$ cat config.mk
export PLATFORM = asap7
export DESIGN_NAME = tcp_tx_packetizer_flat
export DESIGN_NICKNAME = d
export VERILOG_FILES = /design/src/rtl/tcp_tx_packetizer_if.sv /design/src/rtl/tcp_tx_packetizer.sv /design/src/flat_wrapper.sv
export SDC_FILE = /design/constraint.sdc
export NUM_CORES = 1
export LEC_CHECK = 0
export BUFFER_PORTS_ARGS = -buffer_cell BUFx2_ASAP7_75t_R
export CORE_AREA = 1.5 1.5 42.7 42.9
export CORNER = TC
export CTS_CLUSTER_SIZE = 24
export DETAILED_ROUTE_END_ITERATION = 12
export DIE_AREA = 0 0 44.2 44.4
export PLACE_DENSITY_LB_ADDON = 0.2
export SLEW_MARGIN = 15
export SYNTH_ARGS = -nofsm -noshare
export SYNTH_HDL_FRONTEND = slang
export SYNTH_SLANG_ARGS = --single-unit
export TNS_END_PERCENT = 20
$ cat constraint.sdc
# times in ps, capacitances in fF
create_clock -name aclk -period 1150 [get_ports aclk]
set_input_delay 57.5 -clock aclk [delete_from_list [all_inputs] [get_ports aclk]]
set_output_delay 57.5 -clock aclk [all_outputs]
set_load 2 [all_outputs]
$ cat src/rtl/tcp_tx_packetizer_if.sv
// rtl/tcp_tx_packetizer_if.sv - command, payload, network_top tx and completion streams of the packetizer
interface tcp_tx_packetizer_if;
    logic         s_cmd_valid;
    logic         s_cmd_ready;
    logic [47:0]  s_cmd_data;

    logic         s_payload_valid;
    logic         s_payload_ready;
    logic [511:0] s_payload_data;

    logic         m_tx_meta_valid;
    logic         m_tx_meta_ready;
    logic [31:0]  m_tx_meta_data;

    logic         s_tx_status_valid;
    logic         s_tx_status_ready;
    logic [63:0]  s_tx_status_data;

    logic         m_tx_data_valid;
    logic         m_tx_data_ready;
    logic [511:0] m_tx_data_data;
    logic [63:0]  m_tx_data_keep;
    logic         m_tx_data_last;

    logic         m_done_valid;
    logic         m_done_ready;
    logic [63:0]  m_done_data;

    modport master (
        input  s_cmd_valid, s_cmd_data,
        output s_cmd_ready,
        input  s_payload_valid, s_payload_data,
        output s_payload_ready,
        output m_tx_meta_valid, m_tx_meta_data,
        input  m_tx_meta_ready,
        input  s_tx_status_valid, s_tx_status_data,
        output s_tx_status_ready,
        output m_tx_data_valid, m_tx_data_data, m_tx_data_keep, m_tx_data_last,
        input  m_tx_data_ready,
        output m_done_valid, m_done_data,
        input  m_done_ready
    );

    modport slave (
        output s_cmd_valid, s_cmd_data,
        input  s_cmd_ready,
        output s_payload_valid, s_payload_data,
        input  s_payload_ready,
        input  m_tx_meta_valid, m_tx_meta_data,
        output m_tx_meta_ready,
        output s_tx_status_valid, s_tx_status_data,
        input  s_tx_status_ready,
        input  m_tx_data_valid, m_tx_data_data, m_tx_data_keep, m_tx_data_last,
        output m_tx_data_ready,
        input  m_done_valid, m_done_data,
        output m_done_ready
    );
endinterface

$ cat src/rtl/tcp_tx_packetizer.sv
// rtl/tcp_tx_packetizer.sv - splits a transfer command into TCP packets with status wait, retry and drain
module tcp_tx_packetizer #(
    parameter int MAX_PKT      = 1408,
    parameter int RETRY_CYCLES = 1024,
    parameter int MAX_RETRIES  = 255
) (
    input logic                 aclk,
    input logic                 aresetn,
    tcp_tx_packetizer_if.master bus
);
    localparam int BW = (RETRY_CYCLES > 2) ? $clog2(RETRY_CYCLES) : 1;
    localparam int RW = (MAX_RETRIES > 1) ? $clog2(MAX_RETRIES + 1) : 1;

    typedef enum logic [2:0] {
        S_IDLE, S_META, S_STATUS, S_WAIT, S_DATA, S_DRAIN, S_DONE
    } state_t;

    state_t          state_q, state_d;
    logic [15:0]     session_q;
    logic [31:0]     remaining_q;
    logic [31:0]     sent_q;
    logic [15:0]     pkt_len_q;
    logic [RW-1:0]   retry_q;
    logic [BW-1:0]   backoff_q;
    logic [9:0]      beats_q;
    logic [9:0]      beat_cnt_q;
    logic [2:0]      err_q;

    // Handshake flags are registered so every valid/ready is low during and right after reset.
    logic cmd_ready_q, meta_valid_q, status_ready_q, data_q, drain_q, done_valid_q;

    logic [31:0]   cmd_total;
    logic [2:0]    st_code;
    logic [RW-1:0] retry_inc;
    logic          payload_ready;
    logic          cmd_hs, meta_hs, st_hs, pay_hs, done_hs;
    logic          last_beat;
    logic          status_unused;

    function automatic logic [15:0] clip_len(input logic [31:0] r);
        return (r > 32'(MAX_PKT)) ? 16'(MAX_PKT) : r[15:0];
    endfunction

    assign cmd_total     = bus.s_cmd_data[47:16];
    assign st_code       = bus.s_tx_status_data[63:61];
    // Session and length echoed in the status are not needed; only the code steers the engine.
    assign status_unused = ^bus.s_tx_status_data[60:0];
    assign retry_inc     = retry_q + RW'(1);
    assign payload_ready = drain_q | (data_q & bus.m_tx_data_ready);
    assign last_beat     = (beat_cnt_q == beats_q - 10'd1);

    assign cmd_hs  = cmd_ready_q & bus.s_cmd_valid;
    assign meta_hs = meta_valid_q & bus.m_tx_meta_ready;
    assign st_hs   = status_ready_q & bus.s_tx_status_valid;
    assign pay_hs  = bus.s_payload_valid & payload_ready;
    assign done_hs = done_valid_q & bus.m_done_ready;

    always_comb begin
        state_d = state_q;
        case (state_q)
            S_IDLE:   if (cmd_hs) state_d = (cmd_total == 32'd0) ? S_DONE : S_META;
            S_META:   if (meta_hs) state_d = S_STATUS;
            S_STATUS: begin
                if (st_hs) begin
                    if (st_code == 3'd0)
                        state_d = S_DATA;
                    else if (st_code == 3'd2)
                        state_d = (retry_inc == RW'(MAX_RETRIES)) ? S_DRAIN : S_WAIT;
                    else
                        state_d = S_DRAIN;
                end
            end
            S_WAIT:   if (backoff_q == '0) state_d = S_META;
            S_DATA: begin
                if (pay_hs && last_beat)
                    state_d = (remaining_q == 32'(pkt_len_q)) ? S_DONE : S_META;
            end
            S_DRAIN:  if (pay_hs && remaining_q <= 32'd64) state_d = S_DONE;
            S_DONE:   if (done_hs) state_d = S_IDLE;
            default:  state_d = S_IDLE;
        endcase
    end

    always_ff @(posedge aclk) begin
        if (!aresetn) begin
            state_q        <= S_IDLE;
            session_q      <= '0;
            remaining_q    <= '0;
            sent_q         <= '0;
            pkt_len_q      <= '0;
            retry_q        <= '0;
            backoff_q      <= '0;
            beats_q        <= '0;
            beat_cnt_q     <= '0;
            err_q          <= '0;
            cmd_ready_q    <= 1'b0;
            meta_valid_q   <= 1'b0;
            status_ready_q <= 1'b0;
            data_q         <= 1'b0;
            drain_q        <= 1'b0;
            done_valid_q   <= 1'b0;
        end else begin
            state_q        <= state_d;
            cmd_ready_q    <= (state_d == S_IDLE);
            meta_valid_q   <= (state_d == S_META);
            status_ready_q <= (state_d == S_STATUS);
            data_q         <= (state_d == S_DATA);
            drain_q        <= (state_d == S_DRAIN);
            done_valid_q   <= (state_d == S_DONE);
            case (state_q)
                S_IDLE: begin
                    if (cmd_hs) begin
                        session_q   <= bus.s_cmd_data[15:0];
                        remaining_q <= cmd_total;
                        sent_q      <= '0;
                        retry_q     <= '0;
                        err_q       <= '0;
                        pkt_len_q   <= clip_len(cmd_total);
                    end
                end
                S_STATUS: begin
                    if (st_hs) begin
                        if (st_code == 3'd0) begin
                            retry_q    <= '0;
                            beats_q    <= 10'((17'(pkt_len_q) + 17'd63) >> 6);
                            beat_cnt_q <= '0;
                        end else if (st_code == 3'd2) begin
                            retry_q <= retry_inc;
                            if (retry_inc == RW'(MAX_RETRIES))
                                err_q <= 3'd2;
                            else
                                backoff_q <= BW'(RETRY_CYCLES - 1);
                        end else begin
                            err_q <= st_code;
                        end
                    end
                end
                S_WAIT: begin
                    if (backoff_q != '0) backoff_q <= backoff_q - BW'(1);
                end
                S_DATA: begin
                    if (pay_hs) begin
                        beat_cnt_q <= beat_cnt_q + 10'd1;
                        if (last_beat) begin
                            remaining_q <= remaining_q - 32'(pkt_len_q);
                            sent_q      <= sent_q + 32'(pkt_len_q);
                            pkt_len_q   <= clip_len(remaining_q - 32'(pkt_len_q));
                        end
                    end
                end
                S_DRAIN: begin
                    // Remaining counts down in whole beats so the payload stream ends aligned.
                    if (pay_hs) remaining_q <= (remaining_q > 32'd64) ? remaining_q - 32'd64 : 32'd0;
                end
                default: ;
            endcase
        end
    end

    assign bus.s_cmd_ready       = cmd_ready_q;
    assign bus.m_tx_meta_valid   = meta_valid_q;
    assign bus.m_tx_meta_data    = {pkt_len_q, session_q};
    assign bus.s_tx_status_ready = status_ready_q;
    assign bus.s_payload_ready   = payload_ready;
    assign bus.m_tx_data_valid   = data_q & bus.s_payload_valid;
    assign bus.m_tx_data_data    = data_q ? bus.s_payload_data : '0;
    assign bus.m_tx_data_last    = data_q & last_beat;
    assign bus.m_tx_data_keep    = !data_q ? 64'd0 :
                                   (last_beat && pkt_len_q[5:0] != 6'd0) ?
                                   (64'd1 << pkt_len_q[5:0]) - 64'd1 : {64{1'b1}};
    assign bus.m_done_valid      = done_valid_q;
    assign bus.m_done_data       = {13'd0, err_q, session_q, sent_q};
endmodule

$ cat src/flat_wrapper.sv
// flat-port wrapper written by rule: the top's interface ports become plain ports
module tcp_tx_packetizer_flat 
#(
    parameter int MAX_PKT      = 1408,
    parameter int RETRY_CYCLES = 1024,
    parameter int MAX_RETRIES  = 255
)
  (aclk, aresetn, bus_s_cmd_valid, bus_s_cmd_data, bus_s_cmd_ready, bus_s_payload_valid, bus_s_payload_data, bus_s_payload_ready, bus_m_tx_meta_valid, bus_m_tx_meta_data, bus_m_tx_meta_ready, bus_s_tx_status_valid, bus_s_tx_status_data, bus_s_tx_status_ready, bus_m_tx_data_valid, bus_m_tx_data_data, bus_m_tx_data_keep, bus_m_tx_data_last, bus_m_tx_data_ready, bus_m_done_valid, bus_m_done_data, bus_m_done_ready);
  tcp_tx_packetizer_if bus_i ();
  input logic aclk;
  input logic aresetn;
  input wire logic [$bits(bus_i.s_cmd_valid)-1:0] bus_s_cmd_valid;
  input wire logic [$bits(bus_i.s_cmd_data)-1:0] bus_s_cmd_data;
  output wire logic [$bits(bus_i.s_cmd_ready)-1:0] bus_s_cmd_ready;
  input wire logic [$bits(bus_i.s_payload_valid)-1:0] bus_s_payload_valid;
  input wire logic [$bits(bus_i.s_payload_data)-1:0] bus_s_payload_data;
  output wire logic [$bits(bus_i.s_payload_ready)-1:0] bus_s_payload_ready;
  output wire logic [$bits(bus_i.m_tx_meta_valid)-1:0] bus_m_tx_meta_valid;
  output wire logic [$bits(bus_i.m_tx_meta_data)-1:0] bus_m_tx_meta_data;
  input wire logic [$bits(bus_i.m_tx_meta_ready)-1:0] bus_m_tx_meta_ready;
  input wire logic [$bits(bus_i.s_tx_status_valid)-1:0] bus_s_tx_status_valid;
  input wire logic [$bits(bus_i.s_tx_status_data)-1:0] bus_s_tx_status_data;
  output wire logic [$bits(bus_i.s_tx_status_ready)-1:0] bus_s_tx_status_ready;
  output wire logic [$bits(bus_i.m_tx_data_valid)-1:0] bus_m_tx_data_valid;
  output wire logic [$bits(bus_i.m_tx_data_data)-1:0] bus_m_tx_data_data;
  output wire logic [$bits(bus_i.m_tx_data_keep)-1:0] bus_m_tx_data_keep;
  output wire logic [$bits(bus_i.m_tx_data_last)-1:0] bus_m_tx_data_last;
  input wire logic [$bits(bus_i.m_tx_data_ready)-1:0] bus_m_tx_data_ready;
  output wire logic [$bits(bus_i.m_done_valid)-1:0] bus_m_done_valid;
  output wire logic [$bits(bus_i.m_done_data)-1:0] bus_m_done_data;
  input wire logic [$bits(bus_i.m_done_ready)-1:0] bus_m_done_ready;
  assign bus_i.s_cmd_valid = bus_s_cmd_valid;
  assign bus_i.s_cmd_data = bus_s_cmd_data;
  assign bus_s_cmd_ready = bus_i.s_cmd_ready;
  assign bus_i.s_payload_valid = bus_s_payload_valid;
  assign bus_i.s_payload_data = bus_s_payload_data;
  assign bus_s_payload_ready = bus_i.s_payload_ready;
  assign bus_m_tx_meta_valid = bus_i.m_tx_meta_valid;
  assign bus_m_tx_meta_data = bus_i.m_tx_meta_data;
  assign bus_i.m_tx_meta_ready = bus_m_tx_meta_ready;
  assign bus_i.s_tx_status_valid = bus_s_tx_status_valid;
  assign bus_i.s_tx_status_data = bus_s_tx_status_data;
  assign bus_s_tx_status_ready = bus_i.s_tx_status_ready;
  assign bus_m_tx_data_valid = bus_i.m_tx_data_valid;
  assign bus_m_tx_data_data = bus_i.m_tx_data_data;
  assign bus_m_tx_data_keep = bus_i.m_tx_data_keep;
  assign bus_m_tx_data_last = bus_i.m_tx_data_last;
  assign bus_i.m_tx_data_ready = bus_m_tx_data_ready;
  assign bus_m_done_valid = bus_i.m_done_valid;
  assign bus_m_done_data = bus_i.m_done_data;
  assign bus_i.m_done_ready = bus_m_done_ready;
  tcp_tx_packetizer #(.MAX_PKT(MAX_PKT), .RETRY_CYCLES(RETRY_CYCLES), .MAX_RETRIES(MAX_RETRIES)) u_core (.aclk(aclk), .aresetn(aresetn), .bus(bus_i));
endmodule
==> results.ini <==
[setup_path]
worst-setup-path-type=reg -> out
worstPathArrival_ps=687
cp-end-kind=output pin
crit_fanout=134
cp.required_ps=1093
startpoint_type=register

[worst_hold_path]
hold_path_class=in -> reg

[sta]
slew_viol_final=0
slew_headroom_pct=19.8
finalHoldWorstSlack_ps=10.8
timing.fmax_mhz=1340
finalHoldViolations=0
worst_slew_pin_slew_ps=257
rsz0062_at_grt=no
fin_crit_ps=744
totalNegativeSetupSlack_ps=0
setup_viol=0
layout_worst_path_cycle_share_pct=64.7
finalClockSkew_ps=16.3

[layout]
num_antenna_cells=0
layout_common_cells=1235 x BUFx2, 609 x AND2x2, 138 x DFFHQNx1
syn_to_final_growth_pct=46.8
finalNetCount=3703
drive_above_1_share_pct=72.9
stdcell_count=3462
final_common_cell=BUFx2

[detailed_routing]
vias=25400
first_pass_iters=4
routed_via_density=7.35
antenna_left=0
drc_errors=0
wl_m3_um=7340
wl_per_cell_um=6.61
route.m4.wl_um=4620
drt-initial-drc-count=405
wl_m2_um=7370
routed_wl_um=22900

[floorplan]
num_rows=152
die_y_um=44.4
die-width_um=44.2
dieArea_um2=1960
ios=1311
start_util_pct=12.5
core-area_um2=1690

[clock_network]
htree_num_levels=4
cts-root-buf=BUFx8
cts_setup_buffers=0
cts_made_buffers=17
cts_hold_buf=2
cts_sinks=138
clk_path_buf_depth=2
worstSkewPairLatency_ps=94
clkSlewWorstSetupHoldPaths_ps=15
ctsResizeCount=0
cts_tree=built

[place]
dp_hpwl_um=21000
io_buffers=1231
placed_cells=3424
place_congestion=0.700

[status]
status=finished, final reports clean

[logic_synthesis]
yosys_warnings=1
syn_area_um2=212
syn_inst=1959
async_reset_ff_share_pct=0
ys_ff_latch=138
synth_seq_area_share_pct=19.0
synth.avg_cell_area_um2=0.108
yosysUniqueCellTypes=47
ys.flop_type=DFFHQNx1

[power_and_ir_drop]
p_per_area_nw_per_um2=1910
total_leakage_power_nw=362
ir_drop_v=0.00126

[grt]
grt_pass1_wl_um=26800
grt_pass1_vias=22400
grt_max_degree=194
grtUsageTotal_pct=13.3
overflow=0

[flow_run]
cap_violations=0

## per-layer routing
metal  global-route usage, %  vias to the layer above  share of wire [%]
M5                      11.4                       24                 15
M6                     0.618                        8               0.50
M4                      14.2                      817                 20
M2                      23.4                    13600                 32
M3                      18.4                     2335                 32
M7                         0                        -                  0
M1                         -                     8645                  -
## through the flow
step | util (%) | setup slack, ps | total power, mW | instance area, µm²
2_1_floorplan | - | 649 | 0.321 | 212
3_3_place_gp | 17.9 | 539 | 0.387 | 301
3_5_place_dp | 17.9 | 541 | 0.387 | 301
4_1_cts | 18.3 | 479 | 0.597 | 309
5_1_grt | 18.4 | 369 | 0.611 | 311
6_report | 18.4 | 406 | 0.594 | 311
## state kept, by name, indices dropped and copies added (netlist names), 7 cells and up
name,flops
u_core.backoff_q,10
u_core.session_q,16
u_core.beat_cnt_q,10
u_core.beats_q,7
u_core.remaining_q,32
u_core.pkt_len_q,11
u_core.retry_q,8
u_core.sent_q,32
## cells by family after synthesis
kind of cell | after synthesis | synth area share [%]
simple gates | 1034 | 43.8
flops | 138 | 19.0
fa+ha+maj | 17 | 1.16
compound gates | 358 | 19.5
other cells | 1 | 0.0207
buf+inv | 313 | 9.08
xor+xnor | 98 | 7.47
## cell type report
class,count,area [µm²]
Clock buffer,23,6.74
Clock inverter,9,1.09
Fill cell,7711,1380
Inverter,136,6.07
Multi-Input combinational cell,1507,152
Sequential cell,138,40.2
Tap cell,381,11.1
Tie cell,18,0.787
Timing Repair Buffer,1250,92.4
## final timing paths
kind	startpoint	endpoint	slack, ps	depth (start not counted)
worst min register to register	u_core.beats_q[9]$_SDFFE_PN0P_	u_core.beats_q[9]$_SDFFE_PN0P_	66	2
worst max register to register	u_core.beats_q[1]$_SDFFE_PN0P_	u_core.sent_q[31]$_SDFFE_PN0P_	540	10
worst max-delay path	u_core.data_q$_SDFF_PN0_	bus_m_tx_data_data[336]	406	7
worst min-delay path	bus_s_tx_status_data[62]	u_core.err_q[1]$_SDFFE_PN0P_	11	3
## critical path: stages, from the launching register on
cell,delay [ps]
DFFHQNx1,128
INVx4,47
BUFx3,47
BUFx10,41
BUFx24,48
BUFx3,93
AND2x2,53
BUFx2,35
## where the power goes
| part | total [mW] | switching [mW] | internal [mW] |
|---|---|---|---|
| clock network | 0.210 | 0.0806 | 0.129 |
| registers | 0.163 | 0.0114 | 0.152 |
| logic | 0.221 | 0.110 | 0.111 |
| total | 0.594 | 0.202 | 0.392 |
## synth_stat cells, types with 3 or more instances
cell	count	area (µm²)
AND2x2	609	53.3
AND3x1	93	8.14
AND4x1	29	2.96
AND5x1	13	1.52
AO21x1	63	5.51
AO221x1	11	1.60
AO222x2	13	2.27
AO22x1	13	1.71
AO32x1	4	0.467
AOI211x1	5	0.875
AOI21x1	24	2.80
AOI221x1	3	0.612
AOI22x1	4	0.583
BUFx2	165	12.0
BUFx3	9	0.787
DFFHQNx1	138	40.2
FAx1	3	0.612
INVx1	131	5.73
INVx2	5	0.292
MAJx2	14	1.84
NAND2x1	93	8.14
NOR2x1	56	4.90
NOR3x1	6	0.962
OA211x2	63	7.35
OA21x2	113	11.5
OA22x2	4	0.583
OAI21x1	28	3.27
OR2x2	40	3.50
OR3x1	59	5.16
OR4x1	21	2.14
OR5x1	11	1.28
XNOR2x1	6	1.05
XNOR2x2	65	10.4
XOR2x2	27	4.33
(Power assumes the default switching activity.)
